===== config.mk =====
export PLATFORM = ihp-sg13g2
export DESIGN_NAME = alu_rr_arbiter
export DESIGN_NICKNAME = d
export VERILOG_FILES = /design/src/rtl/alu_rr_arbiter.sv
export SDC_FILE = /design/constraint.sdc
export NUM_CORES = 1
export LEC_CHECK = 0
export BUFFER_PORTS_ARGS = -buffer_cell sg13g2_buf_4
export CAP_MARGIN = 10
export CORE_AREA = 22 22 255 258
export CTS_CLUSTER_DIAMETER = 120
export DETAILED_ROUTE_END_ITERATION = 6
export DIE_AREA = 0 0 277 280
export PLACE_DENSITY = 0.63
export SLEW_MARGIN = 20
export SYNTH_ARGS = -nofsm -noshare
export SYNTH_HDL_FRONTEND = slang
export SYNTH_SLANG_ARGS = --single-unit

===== constraint.sdc =====
create_clock -name clk -period 1.1 [get_ports clk]
set_input_delay 0.055 -clock clk [delete_from_list [all_inputs] [get_ports clk]]
set_output_delay 0.055 -clock clk [all_outputs]
set_load 0.02 [all_outputs]

===== src/rtl/alu_rr_arbiter.sv =====
// alu_rr_arbiter: round-robin sharing of one pipelined 64-bit ALU.
// Requester ids ride a tag pipeline matching the ALU latency.
module alu_rr_arbiter #(
  parameter int NREQ = 4,
  parameter int IDW  = 2,
  parameter int LAT  = 2
) (
  input  logic               clk,
  input  logic               rst,
  input  logic [NREQ-1:0]    req,
  input  logic [NREQ*64-1:0] req_a,
  input  logic [NREQ*64-1:0] req_b,
  input  logic [NREQ*4-1:0]  req_op,
  output logic [NREQ-1:0]    gnt,
  output logic [63:0]        alu_a,
  output logic [63:0]        alu_b,
  output logic [3:0]         alu_op,
  input  logic [63:0]        alu_z,
  input  logic               alu_carry,
  input  logic               alu_ovf,
  output logic [NREQ-1:0]    done,
  output logic [IDW-1:0]     done_id,
  output logic [63:0]        res_z,
  output logic               res_carry,
  output logic               res_ovf
);

  if (IDW != $clog2(NREQ) || NREQ < 2 || NREQ > 8 || LAT < 1)
  begin : g_param_chk
    $error("alu_rr_arbiter: inconsistent parameters");
  end

  typedef struct packed {
    logic           vld;
    logic [IDW-1:0] id;
  } tag_t;

  logic [IDW-1:0] ptr;
  logic [IDW-1:0] ptr_nxt;
  logic [IDW-1:0] win;
  logic [IDW-1:0] idx;
  logic           found;
  tag_t           tag_in;
  tag_t           tag_q [LAT];
  tag_t           tag_out;

  // Scan requests starting at ptr, wrapping modulo NREQ.
  always_comb begin
    gnt   = '0;
    win   = '0;
    idx   = '0;
    found = 1'b0;
    for (int k = 0; k < NREQ; k++) begin
      idx = IDW'((int'(ptr) + k) % NREQ);
      if (!found && req[idx]) begin
        found = 1'b1;
        win   = idx;
      end
    end
    if (found) gnt[win] = 1'b1;
  end

  // Pointer moves past the winner; NREQ need not be a power of two.
  always_comb begin
    ptr_nxt = ptr;
    if (found) begin
      if (win == IDW'(NREQ - 1)) ptr_nxt = '0;
      else                       ptr_nxt = win + IDW'(1);
    end
  end

  // Route the winner's operands; drive zeros when nobody issues.
  always_comb begin
    alu_a  = '0;
    alu_b  = '0;
    alu_op = '0;
    if (found) begin
      alu_a  = req_a[{win, 6'd0} +: 64];
      alu_b  = req_b[{win, 6'd0} +: 64];
      alu_op = req_op[{win, 2'd0} +: 4];
    end
  end

  // Tag entering the pipeline this cycle.
  always_comb begin
    tag_in = '0;
    if (found) begin
      tag_in.vld = 1'b1;
      tag_in.id  = win;
    end
  end

  // Round-robin pointer register.
  always_ff @(posedge clk or posedge rst) begin
    if (rst) ptr <= '0;
    else     ptr <= ptr_nxt;
  end

  // Tag shift register; never stalls since the ALU takes one op per cycle.
  always_ff @(posedge clk or posedge rst) begin
    if (rst) begin
      for (int k = 0; k < LAT; k++) tag_q[k] <= '0;
    end else begin
      tag_q[0] <= tag_in;
      for (int k = 1; k < LAT; k++) tag_q[k] <= tag_q[k-1];
    end
  end

  assign tag_out = tag_q[LAT-1];

  // Completion decoded from the last tag stage, aligned with alu_z.
  always_comb begin
    done    = '0;
    done_id = '0;
    if (tag_out.vld) begin
      done[tag_out.id] = 1'b1;
      done_id          = tag_out.id;
    end
  end

  // Result pass-through; Z is zeroed outside completion cycles.
  always_comb begin
    res_z     = (|done) ? alu_z : '0;
    res_carry = alu_carry;
    res_ovf   = alu_ovf;
  end

endmodule


===== ihp-sg13g2_excerpts/config.mk =====
# From ihp-sg13g2/config.mk (excerpt)
# The design's config.mk overrides what is set with ?=.
export DONT_USE_CELLS += \
sg13g2_lgcp_1 \
sg13g2_sighold \
sg13g2_slgcp_1 \
sg13g2_dfrbp_2
export IO_PLACER_V ?= Metal2
export IO_PLACER_H ?= Metal3
export MIN_ROUTING_LAYER    ?= Metal2
export MAX_ROUTING_LAYER    ?= Metal5

===== ihp-sg13g2_excerpts/tech.lef =====
# From ihp-sg13g2/lef/sg13g2_tech.lef (excerpt)
LAYER Metal1
  TYPE ROUTING ;
  DIRECTION HORIZONTAL ;
  PITCH 0.42 ;
  WIDTH 0.16 ;
END Metal1
LAYER Metal2
  TYPE ROUTING ;
  DIRECTION VERTICAL ;
  PITCH 0.48 ;
  WIDTH 0.20 ;
END Metal2
LAYER Metal3
  TYPE ROUTING ;
  DIRECTION HORIZONTAL ;
  PITCH 0.42 ;
  WIDTH 0.20 ;
END Metal3
LAYER Metal4
  TYPE ROUTING ;
  DIRECTION VERTICAL ;
  PITCH 0.48 ;
  WIDTH 0.20 ;
END Metal4
LAYER Metal5
  TYPE ROUTING ;
  DIRECTION HORIZONTAL ;
  PITCH 0.42 ;
  WIDTH 0.20 ;
END Metal5
# From ihp-sg13g2/lef/sg13g2_stdcell.lef (excerpt)
SITE CoreSite
  CLASS CORE ;
  SIZE 0.48 BY 3.78 ;
END CoreSite

===== ihp-sg13g2_excerpts/setRC.tcl =====
# From ihp-sg13g2/setRC.tcl (excerpt)
# kohm/um and pF/um, for estimates until the routed wires are extracted.
set_layer_rc -layer Metal2 -resistance 2.53519E-03 -capacitance 1.69121E-04
set_layer_rc -layer Metal3 -resistance 1.54329E-03 -capacitance 1.82832E-04
set_layer_rc -layer Metal4 -resistance 6.31424E-04 -capacitance 1.66454E-04
set_layer_rc -layer Metal5 -resistance 6.84051E-04 -capacitance 8.57431E-05
set_wire_rc -signal -resistance 2.07259E-03 -capacitance 1.73072E-04
set_wire_rc -clock -resistance 2.48603E-03 -capacitance 1.44812E-04

===== ihp-sg13g2_excerpts/cells.lib =====
/* Excerpt of the cell library that the flow read, with its values unchanged. It holds, for a
   selection of cell families, the type with the most instances after synthesis of the first run. It
   also covers part of the worst setup path after layout of the first run. Delay tables are given
   for some arcs of that path, cut to the rows and columns near its slews and loads. Other cells,
   attributes and tables are omitted. */
/* ihp-sg13g2/lib/sg13g2_stdcell_typ_1p20V_25C.lib */
library (sg13g2_stdcell_typ_1p20V_25C) {
  delay_model : table_lookup;
  capacitive_load_unit (1,pf);
  leakage_power_unit : "1pW";
  time_unit : "1ns";
  voltage_unit : "1V";
  nom_temperature : 25;
  nom_voltage : 1.2;
  operating_conditions (sg13g2_stdcell_typ_1p20V_25C) {
    process : 1;
    temperature : 25;
    voltage : 1.2;
  }
  lu_table_template (TIMING_DELAY_7x7ds1) {
    variable_1 : input_net_transition;
    variable_2 : total_output_net_capacitance;
  }
  cell (sg13g2_a21oi_1) {
    area : 9.072;
    cell_leakage_power : 114.477;
    pin (Y) {
      direction : "output";
      function : "!((A1*A2)+B1)";
      max_capacitance : 0.3;
      timing () {
        related_pin : "A2";
        timing_sense : negative_unate;
        timing_type : combinational;
        cell_fall (TIMING_DELAY_7x7ds1) {
          index_1 ("0.0186, 0.0966");
          index_2 ("0.001, 0.0234");
          values ( \
            "0.0437264, 0.138243", \
            "0.0725252, 0.175583" \
          );
        }
      }
    }
    pin (A1) {
      direction : "input";
      capacitance : 0.00301392;
    }
    pin (A2) {
      direction : "input";
      capacitance : 0.00304949;
    }
    pin (B1) {
      direction : "input";
      capacitance : 0.00287829;
    }
  }
  cell (sg13g2_buf_8) {
    area : 23.5872;
    pin (X) {
      direction : "output";
      function : "A";
      max_capacitance : 2.4;
      timing () {
        related_pin : "A";
        timing_sense : positive_unate;
        timing_type : combinational;
        cell_rise (TIMING_DELAY_7x7ds1) {
          index_1 ("0.0186, 0.0966");
          index_2 ("0.001, 0.1872");
          values ( \
            "0.0558704, 0.128711", \
            "0.0936785, 0.167695" \
          );
        }
      }
    }
    pin (A) {
      direction : "input";
      capacitance : 0.00856578;
    }
  }
  cell (sg13g2_dfrbpq_2) {
    area : 50.8032;
    pin (Q) {
      direction : "output";
      function : "IQ";
      max_capacitance : 0.6;
      timing () {
        related_pin : "CLK";
        timing_sense : non_unate;
        timing_type : rising_edge;
        cell_rise (TIMING_DELAY_7x7ds1) {
          index_1 ("0.0186, 0.0966");
          index_2 ("0.001, 0.0468");
          values ( \
            "0.167479, 0.239245", \
            "0.205028, 0.276785" \
          );
        }
      }
    }
    pin (CLK) {
      direction : "input";
      capacitance : 0.00277906;
    }
    pin (D) {
      direction : "input";
      capacitance : 0.00142328;
    }
    pin (RESET_B) {
      direction : "input";
      capacitance : 0.00513072;
    }
    ff (IQ,IQN) {
      clear : "RESET_B'";
      clocked_on : "CLK";
      next_state : "D";
    }
  }
  cell (sg13g2_mux2_1) {
    area : 18.144;
    cell_leakage_power : 246.339;
    pin (X) {
      direction : "output";
      function : "(!S*A0)+(S*A1)";
      max_capacitance : 0.3;
    }
    pin (A0) {
      direction : "input";
      capacitance : 0.00278055;
    }
    pin (A1) {
      direction : "input";
      capacitance : 0.00288461;
    }
    pin (S) {
      direction : "input";
      capacitance : 0.00505031;
    }
  }
  cell (sg13g2_nand3b_1) {
    area : 12.7008;
    cell_leakage_power : 134.524;
    pin (Y) {
      direction : "output";
      function : "!(!A_N*B*C)";
      max_capacitance : 0.3;
      timing () {
        related_pin : "A_N";
        timing_sense : positive_unate;
        timing_type : combinational;
        cell_rise (TIMING_DELAY_7x7ds1) {
          index_1 ("0.0186, 0.0966, 0.174");
          index_2 ("0.001, 0.0234");
          values ( \
            "0.0549079, 0.1195", \
            "0.088347, 0.153572", \
            "0.109583, 0.17525" \
          );
        }
      }
    }
    pin (A_N) {
      direction : "input";
      capacitance : 0.00222256;
    }
    pin (B) {
      direction : "input";
      capacitance : 0.00297309;
    }
    pin (C) {
      direction : "input";
      capacitance : 0.00298984;
    }
  }
  cell (sg13g2_o21ai_1) {
    area : 9.072;
    cell_leakage_power : 126.64;
    pin (Y) {
      direction : "output";
      function : "!((A1+A2)*B1)";
      max_capacitance : 0.3;
    }
    pin (A1) {
      direction : "input";
      capacitance : 0.00337155;
    }
    pin (A2) {
      direction : "input";
      capacitance : 0.0033406;
    }
    pin (B1) {
      direction : "input";
      capacitance : 0.00320963;
    }
  }
}

Yosys cells after proc, flatten, opt, wreduce, memory -nomap -nowiden
Cells that the tools add are included.
Widths: inputs -> output; s select.

storage, ports and cells
  output and inout bits = 208
  register bits after elaboration = 8
  bits in latches = 0
  memory bits (read-only) = 0
  input port bits = 600
  word-level logic and storage cells = 59
  memory bits (writable) = 0
  memories = 0

cells by class
  magnitude comparators = 8
  bitwise gates (word level) = 0
  reductions and logical operators = 9
  divide/modulo/power cells = 0
  multiplexer cells = 29
  multiply operators = 0
  shifts and indexed selects = 3
  equal/unequal tests = 1
  $add $sub $neg = 4

operators by type and width
  operator             count
  $shiftx 256x9->64    2
  $mux 64              3
  $lt 2x3->1 const B   6
  $shiftx 16x5->4      1
  $mux 2               6
  $mux 4               3
  $mux 1               10
  $bmux 1 s2           4
  $logic_and 1x1->1    5
  $add 2x1->2 const B  2
  $add 2x2->2 const B  2
  $demux 1 s2          2
  $ge 2x1->1 const B   2
  $reduce_or 4->1      1
  $logic_not 1->1      3
  $mux 3               1
  $eq 2x2->1 const B   1

Longest topological paths before layout
Gate-level depths: netlist of the first run.

  word-level depth = 17
  gate-level depth with buffers = 9

Worst setup path after synthesis of the first run
OpenSTA, ideal clock, no wires.

  kind = reg2reg
  from = register ptr[1]
  to = register ptr[1]
  data required time = 983 ps
  arrival = 1,091 ps
  setup time = 117 ps
  stages on the path, launching flop included = 10
  path slack = -108 ps
  buffers on the path = 4
  path through = dfrbpq_1 -> buf_8 -> nand2_2 -> a221oi_1 -> buf_2 -> nor2_2 -> buf_8 -> buf_8 -> nor2b_1 -> or3_1

between the ends
  longest elaborated chain between the ends = 14
  elaborated cells between the ends (all ways) = 28
  those cells by class = 4 x add/sub; 1 x eq/ne; 17 x mux; 6 x reduce/logical

RTL lines
  element                                               RTL line  text
  start, declared                                       38        logic [IDW-1:0] ptr;
  start signal, assigned                                96        else ptr <= ptr_nxt;
  branches (longest 14 deep; another with $add 2x1->2)  n/a

Parallel ways; which one is timed is not known. The select of a mux whose other input is x is not followed.
A chain may end at the register's enable or synchronous reset.

Worst setup path in the final report of the first run
  from = register ptr[1]
  to = output port alu_a[58]

between the ends
  longest elaborated chain between the ends = 14
  elaborated cells between the ends (all ways) = 27
  those cells by class = 3 x add/sub; 1 x shift; 17 x mux; 6 x reduce/logical

RTL lines
  element                                               RTL line  text
  branches (longest 13 deep; another with $add 2x1->2)  n/a
  $mux 64 (*)                                           77        if (found) begin
  end, declared                                         15        output logic [63:0] alu_a,

Every way passes the cells marked *. The select of a mux whose other input is x is not followed.

The excerpt's cells in the synthesized netlist of the first run
cells by type
  cell type                      count  total area (sq um)
  a21oi_1                        135    1,224.7
  mux2_1                         132    2,395.0
  nand3b_1                       132    1,676.5
  o21ai_1                        132    1,197.5
  buf_8                          21     495.3
  types not in the excerpt (19)  334    3,752.2
  all cells                      886    10,741.2

Slew, load and delay along the final worst setup path of the first run
Extracted parasitics: loads include the wires, and delays are computed at the effective capacitance, not at the whole load.

start of the path
  kind = reg2out
  clock arrival at the launching flip-flop = 0.1209 ns

arc by arc
  cell type  timing arc  edges         input wire delay (ns)  input transition (ns)  fanout  load capacitance (pF)  arc delay (ns)
  dfrbpq_2   CLK to Q    rise to rise  0.0000                 0.0217                 4       0.0255                 0.2070
  nand2_2    A to Y      rise to fall  0.0004                 0.0632                 2       0.0070                 0.0545
  a221oi_1   B1 to Y     fall to rise  0.0000                 0.0401                 2       0.0101                 0.1848
  buf_2      A to X      rise to rise  0.0001                 0.1876                 2       0.0163                 0.1452
  buf_8      A to X      rise to rise  0.0001                 0.0491                 8       0.1167                 0.1128
  buf_4      A to X      rise to rise  0.0029                 0.0708                 7       0.0301                 0.1225
  buf_2      A to X      rise to rise  0.0004                 0.0467                 6       0.0275                 0.1103
  nand3b_1   A_N to Y    rise to rise  0.0001                 0.0658                 1       0.0054                 0.0879
  a21oi_1    A2 to Y     rise to fall  0.0000                 0.0425                 1       0.0081                 0.0832
  a21o_1     B1 to X     fall to fall  0.0001                 0.0736                 1       0.0051                 0.1250
  buf_4      A to X      fall to fall  0.0000                 0.0333                 1       0.0248                 0.0859

at the end point
  arrival = 1.4446 ns
  data required time = 1.0450 ns
  path slack = -0.3996 ns

==> results of run 1 <==
worst max-delay path, delay by kind of cell (launching register included):
family	cells	cell delay (ps)
AO/OA/AOI/OAI	3	380
flip-flops	1	210
buffers and inverters	5	580
AND/OR/NAND/NOR	2	140
registers in the layout (all words and copies together) (netlist names):
signal   flops
tag_out      3
ptr          2
tag_q        3
power groups by stage:
stage / Clock, W / Sequential [W] / Combinational [W]
floorplan: 0 / 0.000529 / 0.00773
global placement: 0 / 0.000543 / 0.0163
detailed placement: 0 / 0.000547 / 0.0164
CTS: 0.000278 / 0.000548 / 0.0197
global route: 0.000289 / 0.000559 / 0.0214
finish: 0.000272 / 0.000551 / 0.0204
cell families (layout without fill, tap and decap cells):
family	Yosys count	in the layout	synth area share, %
compound gates	404	404	38.8
flops	8	8	3.65
mux	132	132	22.3
buf+inv	122	1094	12.1
simple gates	220	220	23.2
final cells by class:
cell class                      instances  area [um2]
Sequential cell                         8         394
Multi-Input combinational cell        756        9300
Clock buffer                            3        70.8
Inverter                                6        32.7
Timing Repair Buffer                 1085       17800
Fill cell                            3147       27000
routing by layer:
metal   vias to the layer above  global-route usage [%]  share of wire [%]
Metal1                     5200                       -                  -
Metal2                     5214                    28.8                 48
Metal3                      326                    20.9                 47
Metal4                       34                   0.467                3.8
Metal5                        -                   0.424                1.0
metrics by stage:
step | cells | total power, W | setup slack, ps | hold WS (ps) | util [%]
floorplan | 886 | 0.00826 | -61.0 | 180 | -
global placement | 1836 | 0.0169 | -317 | 110 | 45.5
detailed placement | 1839 | 0.0170 | -468 | 110 | 45.5
CTS | 1851 | 0.0206 | -407 | 110 | 49.6
global route | 1858 | 0.0222 | -472 | 110 | 50.5
finish | 1858 | 0.0213 | -400 | 110 | 50.5
timing repair:
item,CTS,global route
pin swaps,101,39
hold endpoints to repair,0,0
setup endpoints to repair,138,147
resized for setup,236,55
setup buffers,11,9
synth_stat cells:
library cell  number  area share [%]
a21o_1           134              16
a21oi_1          135              11
a21oi_2            1            0.14
a221oi_1           2            0.27
and2_1            69             5.8
buf_1             55             3.7
buf_2             39             3.3
buf_4              1            0.14
buf_8             21             4.6
dfrbpq_1           8             3.6
inv_1              6            0.30
mux2_1           132              22
nand2_1            1           0.068
nand2_2            1            0.10
nand2b_1           4            0.34
nand3b_1         132              16
nor2_1             3            0.20
nor2_2             1            0.10
nor2b_1            4            0.34
nor2b_2            2            0.24
nor3_2             1            0.15
nor4_1             1            0.10
o21ai_1          132              11
or3_1              1            0.12
worst max-delay path by stage:
stage | slack [ps] | cells past startpoint | start | to
floorplan | -60 | 9 | ptr[1] | alu_a[17]
global placement | -320 | 9 | ptr[1] | alu_a[17]
detailed placement | -470 | 10 | ptr[1] | alu_b[62]
CTS | -410 | 10 | ptr[1] | alu_op[1]
global route | -470 | 10 | ptr[1] | alu_b[4]
finish | -400 | 10 | ptr[1] | alu_a[58]
==> run_results.csv, run 1 <==
group,metric,value,unit
placed_design,hpwlAfterDp,70.4,mm
power,p_per_area,771,nW/um2
worst_setup_path,reg2reg_from,"ptr[1]",
sta,max_freq,667,MHz
power,intPower,0.0130,W
global_route,grt_pass1_vias,11251,
clock_tree,cts.sinks,8,
final_layout,most-common-layout-cells,"buf_4, buf_8, a21o_1",
sta,worstMarginPinSlew,285,ps
worst_setup_path,cp-start-kind,"register",
clock_tree,cts.path.max_buffers,2,
detailed_routing,drt_wl_total,77.9,mm
worst_setup_path,r2r_cells,10,
flow_run,max_cap_violations,0,
hold_path,holdPathEnd,"res_ovf",
sta,hold_violations,0,
die,chipHeight,280,um
final_layout,layout.cells.most_common,"buf_4",
clock_tree,postCtsHoldBufs,0,
worst_setup_path,rrSetupSlack,-200,ps
clock_tree,clk_pin_slew,20,ps
sta,skew,0.788,ps
detailed_routing,routedWlPerCell,41.9,um
detailed_routing,drt_iter0_markers,679,
worst_setup_path,cp_data_arrival_time,1440,ps
sta,drv_fanout,0,
global_route,overflow,0,
power,seqPwrFrac,2.6,%
worst_setup_path,path_class,"register to primary output",
hold_path,hp-start,"alu_ovf",
clock_tree,clock-root-buffer,"buf_8",
power,power_frac_comb,96.1,%
sta,finalWorstSetupSlack,-400,ps
hold_path,hold_depth,0,
sta,rsz0062_at_grt,"true",
clock_tree,cts_tree,"built",
die,design.portCount,808,
synth,syn_area_per_cell,12.1,um2
synth,yosysWarnings,1,
detailed_routing,antenna_left,0,
die,tapCellCount,0,
final_layout,drive_gt1_share,56.8,%
detailed_routing,dr_total_vias,10774,
sta,maxSlewHeadroom,88.6,%
power,swShare,38.9,%
worst_setup_path,cp_cell_sequence,"nand2_2 > a221oi_1 > buf_2 > buf_8 > buf_4 > buf_2 > nand3b_1 > a21oi_1 > a21o_1 > buf_4",
global_route,grt_max_degree,9,
synth,syn_inst,886,
synth,synth_area,10700,um2
sta,slew_violations,0,
sta,setup_viol,137,
detailed_routing,route.detailed.drc,0,
worst_setup_path,crit_path_end_kind,"primary output",
synth,yosysUniqueCellTypes,24,
power,p_leak,2060,nW
final_layout,area_growth,157,%
detailed_routing,routed_via_density,5.80,
synth,ys_seq_area_share,3.65,%
global_route,grtUsageTotal,12.4,%
synth,mappedNetlistNets,1486,
worst_setup_path,slowest_stage,"dfrbpq_2",
clock_tree,cts_inserted_buffers,3,
power,power_frac_clock,1.3,%
outcome,outcome,"finished with violations",
worst_setup_path,slowest_delay,210,ps
outcome,violations,"negative setup slack",
final_layout,final_nets,2460,
die,rows,62,
detailed_routing,drtPass1Iterations,4,
sta,post-route-period-util,136,%
die,die_area,77600,um2
die,start_util,19.7,%
power,power_switching,0.00826,W
placed_design,dpl_cell_area,24800,um2
sta,tns,-46430,ps
detailed_routing,route.metal4.wl,2.93,mm
power,peakVddDrop,26500,uV
detailed_routing,wl_metal2,37.8,mm
die,coreArea,54600,um2
global_route,grt_pass1_wl,103,mm
placed_design,numPortBuffers,803,
placed_design,gp_congestion,0.680,
final_layout,final_area,27600,um2
worst_setup_path,r2r-end,"ptr[1]",
clock_tree,cts_max_level,1,
detailed_routing,wl_metal3,36.4,mm
worst_setup_path,crit_fanout,8,
final_layout,diodes,0,
global_route,antenna_found_initial,0,
worst_setup_path,required,1040,ps
synth,ys_ff_latch,8,
clock_tree,clk_latency,120,ps
sta,fin_crit,1500,ps
hold_path,hold_path_class,"input pin to primary output",
die,die_x,277,um
No activity file was read; power rests on OpenSTA's default activity.
==> run 2: changes to the inputs <==
--- a/config.mk
+++ b/config.mk
@@ -12,6 +12,7 @@
 export DETAILED_ROUTE_END_ITERATION = 6
 export DIE_AREA = 0 0 277 280
 export PLACE_DENSITY = 0.63
+export SKIP_LAST_GASP = 1
 export SLEW_MARGIN = 20
 export SYNTH_ARGS = -nofsm -noshare
 export SYNTH_HDL_FRONTEND = slang
==> run 2 against run 1 <==
Effect of this change:
- the run still ends with negative setup slack unresolved
- sequential cell count stayed put
- register-to-register slack barely moved
- setup slack better by 2.9 ps
- final cell count did not move
- maximum frequency up 0.19%
- via count is 0.26% higher
- sequential power is essentially flat
- count of clock-buffer cells in the layout stayed put
- first-iteration DRC count fell by 4.1%
- power about the same
- utilization about the same
- non-clock buffer count is the same
- critical path type unchanged
==> run_results.csv, run 2 (same netlist as run 1, synthesis figures left out) <==
group,metric,value,unit
worst_setup_path,cp_data_arrival_time,1440,ps
global_route,grt_max_degree,9,
sta,rsz0062_at_grt,"true",
placed_design,hpwlAfterDp,70.4,mm
global_route,overflow,0,
power,p_leak,2060,nW
placed_design,dpl_cell_area,24800,um2
die,tapCellCount,0,
sta,tns,-46690,ps
worst_setup_path,path_class,"register to primary output",
final_layout,nFillCells,3148,
global_route,grt_pass1_wl,103,mm
final_layout,most-common-layout-cells,"buf_4, buf_8, a21o_1",
power,peakVddDrop,26500,uV
sta,max_freq,668,MHz
final_layout,layout.cells.most_common,"buf_4",
clock_tree,postCtsHoldBufs,0,
sta,hold_violations,0,
clock_tree,clock-root-buffer,"buf_8",
die,design.portCount,808,
clock_tree,cts_max_level,1,
outcome,violations,"negative setup slack",
clock_tree,clk_pin_slew,20,ps
worst_setup_path,cp-start-kind,"register",
flow_run,max_cap_violations,0,
sta,skew,0.846,ps
global_route,grtUsageTotal,12.4,%
power,power_switching,0.00826,W
placed_design,numPortBuffers,803,
die,die_area,77600,um2
clock_tree,cts_tree,"built",
sta,slew_violations,0,
detailed_routing,drtPass1Iterations,4,
worst_setup_path,startpoint,"ptr[1]",
power,power_frac_clock,1.3,%
final_layout,post-route-util,50.5,%
detailed_routing,dr_total_vias,10802,
sta,post-route-period-util,136,%
final_layout,seq_area,394,um2
detailed_routing,drt_iter0_markers,651,
outcome,outcome,"finished with violations",
final_layout,area_growth,157,%
power,swShare,38.9,%
detailed_routing,drt_wl_total,77.9,mm
worst_setup_path,reg2reg_from,"ptr[1]",
detailed_routing,routedWlPerCell,41.9,um
hold_path,hp-start,"alu_ovf",
detailed_routing,routed_via_density,5.81,
worst_setup_path,crit_path_end_kind,"primary output",
die,rows,62,
power,power_frac_comb,96.1,%
placed_design,dp_slack,-468,ps
sta,finalWorstSetupSlack,-397,ps
die,coreArea,54600,um2
power,seqPwrFrac,2.6,%
worst_setup_path,required,1040,ps
sta,drv_fanout,0,
global_route,antenna_found_initial,0,
final_layout,final_nets,2460,
clock_tree,cts.sinks,8,
sta,setup_viol,137,
global_route,grt_pass1_vias,11248,
worst_setup_path,crit_fanout,8,
power,intPower,0.0130,W
sta,holdWs,110,ps
clock_tree,clk_latency,120,ps
placed_design,gp_congestion,0.680,
detailed_routing,route.detailed.drc,0,
final_layout,diodes,0,
final_layout,drive_gt1_share,56.7,%
clock_tree,cts.path.max_buffers,2,
sta,fin_crit,1500,ps
die,die_x,277,um
hold_path,hold_path_class,"input pin to primary output",
detailed_routing,antenna_left,0,
power,p_per_area,771,nW/um2
die,chipHeight,280,um
worst_setup_path,rrSetupSlack,-200,ps
sta,worstMarginPinSlew,233,ps
final_layout,multiInputGateArea,9300,um2
die,start_util,19.7,%
sta,maxSlewHeadroom,90.7,%
final_layout,final_area,27600,um2
clock_tree,cts_inserted_buffers,3,
## run 2: changes by cell type in the layout (fill, tap and decap cells not counted)
cell     previous run  this run
buf_4             709       711
a21oi_2            44        43
buf_1              87        88
a21oi_1            92        93
buf_2              49        47
buf_8             209       208
## run 2: critical path: stages, from the launching register on
cell	delay (ps)
dfrbpq_2	210
nand2_2	50
a221oi_1	180
buf_2	150
buf_8	110
buf_4	120
buf_2	110
nand3b_1	90
a21oi_1	80
a21o_1	120
buf_4	90
## run 2: power by group through the flow
stage	logic, W	registers (W)	clock network [W]
3_5_place_dp	0.0164	0.000547	0
2_1_floorplan	0.00773	0.000529	0
3_3_place_gp	0.0163	0.000543	0
4_1_cts	0.0197	0.000548	0.000278
5_1_grt	0.0213	0.000559	0.000289
6_report	0.0204	0.000551	0.000272
## run 2: repair_timing
item                       4_1_cts  5_1_grt
gates resized for setup        230       59
hold endpoints to repair         0        0
setup buffers                   11        9
setup endpoints to repair      138      147
pin swaps                       99       40
## run 2: area by class of cell
type	count	share of cell area, %
multi-input combinational	756	33.7
sequential	8	1.43
clock buffer	3	0.257
timing repair buffer	1085	64.5
inverter	6	0.119
## run 2: worst paths after layout
path | to | cells after the start
min in group asynchronous | ptr[1] | 2
min reg2reg | tag_out[0] | 0
max | alu_a[58] | 10
min | res_ovf | 0
max reg2reg | ptr[1] | 10
max in group asynchronous | tag_q[3] | 2
## run 2: stage by stage
stage               total power, W  std cells
floorplan                  0.00826        886
global placement            0.0169       1836
detailed placement          0.0170       1839
CTS                         0.0206       1851
global route                0.0222       1858
finish                      0.0212       1858
## run 2: metal layers
layer / GRT usage, % / wire length (um)
Metal3: 20.9 / 36400
Metal4: 0.467 / 2780
Metal2: 28.7 / 37900
Metal5: 0.424 / 780
==> run 3: changes to the inputs <==
--- a/config.mk
+++ b/config.mk
@@ -8,6 +8,7 @@
 export BUFFER_PORTS_ARGS = -buffer_cell sg13g2_buf_4
 export CAP_MARGIN = 10
 export CORE_AREA = 22 22 255 258
+export CTS_BUF_LIST = sg13g2_buf_16
 export CTS_CLUSTER_DIAMETER = 120
 export DETAILED_ROUTE_END_ITERATION = 6
 export DIE_AREA = 0 0 277 280
==> run 3 against run 2 <==
Effect of this change:
- the flow still finishes with violations (negative setup slack)
- highest routed layer unchanged
- worst hold slack stayed put
- first-iteration DRC count is 0.46% lower
- clock power is 81% higher
- final cell count stayed put
- global-route usage hardly changed
- sequential share of layout area hardly changed
==> run_results.csv, run 3 (same netlist as run 1, synthesis figures left out) <==
group,metric,value,unit
detailed_routing,routed_via_density,5.81,
power,totalPowerFinal,0.0218,W
final_layout,area_growth,159,%
final_layout,final_nets,2460,
worst_setup_path,cp_data_arrival_time,1430,ps
die,die_x,277,um
clock_tree,clk_pin_slew,20,ps
power,p_per_area,783,nW/um2
clock_tree,clock-root-buffer,"buf_16",
detailed_routing,route.detailed.drc,0,
detailed_routing,drt_iter0_markers,648,
sta,hold_violations,0,
worst_setup_path,cpMostUsedCell,"buf_8",
sta,rsz0062_at_grt,"true",
die,rows,62,
worst_setup_path,crit_path_end_kind,"primary output",
clock_tree,postCtsHoldBufs,0,
flow_run,max_cap_violations,0,
detailed_routing,dr_total_vias,10788,
die,tapCellCount,0,
final_layout,drive_gt1_share,56.7,%
placed_design,hpwlAfterDp,70.4,mm
sta,holdWs,110,ps
clock_tree,cts.sinks,8,
sta,skew,0.585,ps
worst_setup_path,slowest_stage,"dfrbpq_2",
worst_setup_path,cp-start-kind,"register",
global_route,antenna_found_initial,0,
worst_setup_path,required,1040,ps
power,peakVddDrop,26500,uV
die,die_area,77600,um2
sta,worstMarginPinSlew,252,ps
detailed_routing,drt_wl_total,78.3,mm
final_layout,post-route-util,51.0,%
die,design.portCount,808,
clock_tree,cts_tree,"built",
worst_setup_path,crit_fanout,8,
global_route,grt_pass1_vias,11251,
die,chipHeight,280,um
global_route,grt_pass1_wl,103,mm
detailed_routing,drtPass1Iterations,4,
sta,slew_violations,0,
hold_path,hold_path_class,"input pin to primary output",
sta,setup_viol,137,
worst_setup_path,critPathTopFamily,"buffers and inverters",
clock_tree,cts_inserted_buffers,3,
worst_setup_path,path_class,"register to primary output",
sta,drv_fanout,0,
placed_design,numPortBuffers,803,
final_layout,layout.cells.most_common,"buf_4",
final_layout,diodes,0,
clock_tree,cts.path.max_buffers,2,
clock_tree,cts_max_level,1,
worst_setup_path,crit_buf_inv,5,
outcome,violations,"negative setup slack",
sta,max_freq,672,MHz
worst_setup_path,slowest_delay,210,ps
worst_setup_path,cp_cell_sequence,"nand2_2 > a221oi_1 > buf_2 > nor2_2 > buf_8 > buf_16 > buf_8 > mux2_1 > a21o_1 > buf_8",
final_layout,most-common-layout-cells,"buf_4, buf_8, a21o_1",
detailed_routing,antenna_left,0,
outcome,outcome,"finished with violations",
placed_design,gp_congestion,0.680,
global_route,grtUsageTotal,12.4,%
die,start_util,19.7,%
clock_tree,clk_latency,120,ps
sta,post-route-period-util,135,%
sta,finalWorstSetupSlack,-388,ps
global_route,overflow,0,
global_route,grt_max_degree,9,
sta,fin_crit,1490,ps
sta,maxSlewHeadroom,90.0,%
final_layout,nFillCells,3134,
power,p_leak,2050,nW
die,coreArea,54600,um2
detailed_routing,routedWlPerCell,42.1,um
run 3: cell types whose count changed in the layout (fill, tap and decap cells not counted):
cell     before  now
buf_4       711  703
buf_1        88   87
buf_8       208  213
a21oi_1      93   94
a21oi_2      43   42
buf_2        47   44
buf_16       34   41
run 3: worst reg2reg max path, delay by kind of cell (launching register included):
kind,cells,stage delay [ps]
compound gates,1,60
buf+inv,5,480
flops,1,210
simple gates,4,410
run 3: per-stage QoR:
step | setup slack (ps) | cell area [um2] | TNS [ps] | cells
after CTS | -407 | 27100 | -51100 | 1851
final | -388 | 27800 | -46450 | 1858
after global routing | -480 | 27800 | -58530 | 1858
after global placement | -317 | 24800 | -31990 | 1836
after detailed placement | -468 | 24800 | -38660 | 1839
after floorplan | -61.0 | 10800 | -6710 | 886
run 3: final timing paths:
kind	slack, ps	startpoint	depth (start not counted)	endpoint
setup / recovery	-390	ptr[1]	10	alu_a[29]
hold / removal	110	alu_ovf	0	res_ovf
setup reg to reg	-180	ptr[1]	10	ptr[1]
hold reg to reg	190	tag_q[3]	0	tag_out[0]
max in group asynchronous	770	rst	2	tag_q[3]
min in group asynchronous	300	rst	2	ptr[1]
run 3: cell type report:
class	instances	area [um2]	area share (%)
Multi-Input combinational cell	756	9290	33.4
Clock buffer	3	136	0.489
Timing Repair Buffer	1085	18000	64.6
Sequential cell	8	394	1.41
Inverter	6	32.7	0.117
run 3: where the power goes:
| group | total (W) | switching [W] | internal [W] |
|---|---|---|---|
| sequential | 0.000551 | 0.0000429 | 0.000508 |
| clock | 0.000491 | 0.0000941 | 0.000396 |
| combinational | 0.0208 | 0.00821 | 0.0125 |
| total | 0.0218 | 0.00835 | 0.0135 |
run 3: metal layers:
metal | vias up | global-route usage, % | routed length, um | part of all wire [%]
Metal3 | 314 | 20.9 | 36400 | 46
Metal5 | - | 0.424 | 861 | 1.1
Metal4 | 28 | 0.467 | 2430 | 3.1
Metal2 | 5242 | 28.8 | 38600 | 49
Metal1 | 5204 | - | - | -
run 3: timing repair:
item,in CTS,in global routing
endpoints found under the setup margin,138,147
gates cloned,0,0
gates resized for setup,230,77
setup buffers,11,12
pin swaps,99,46
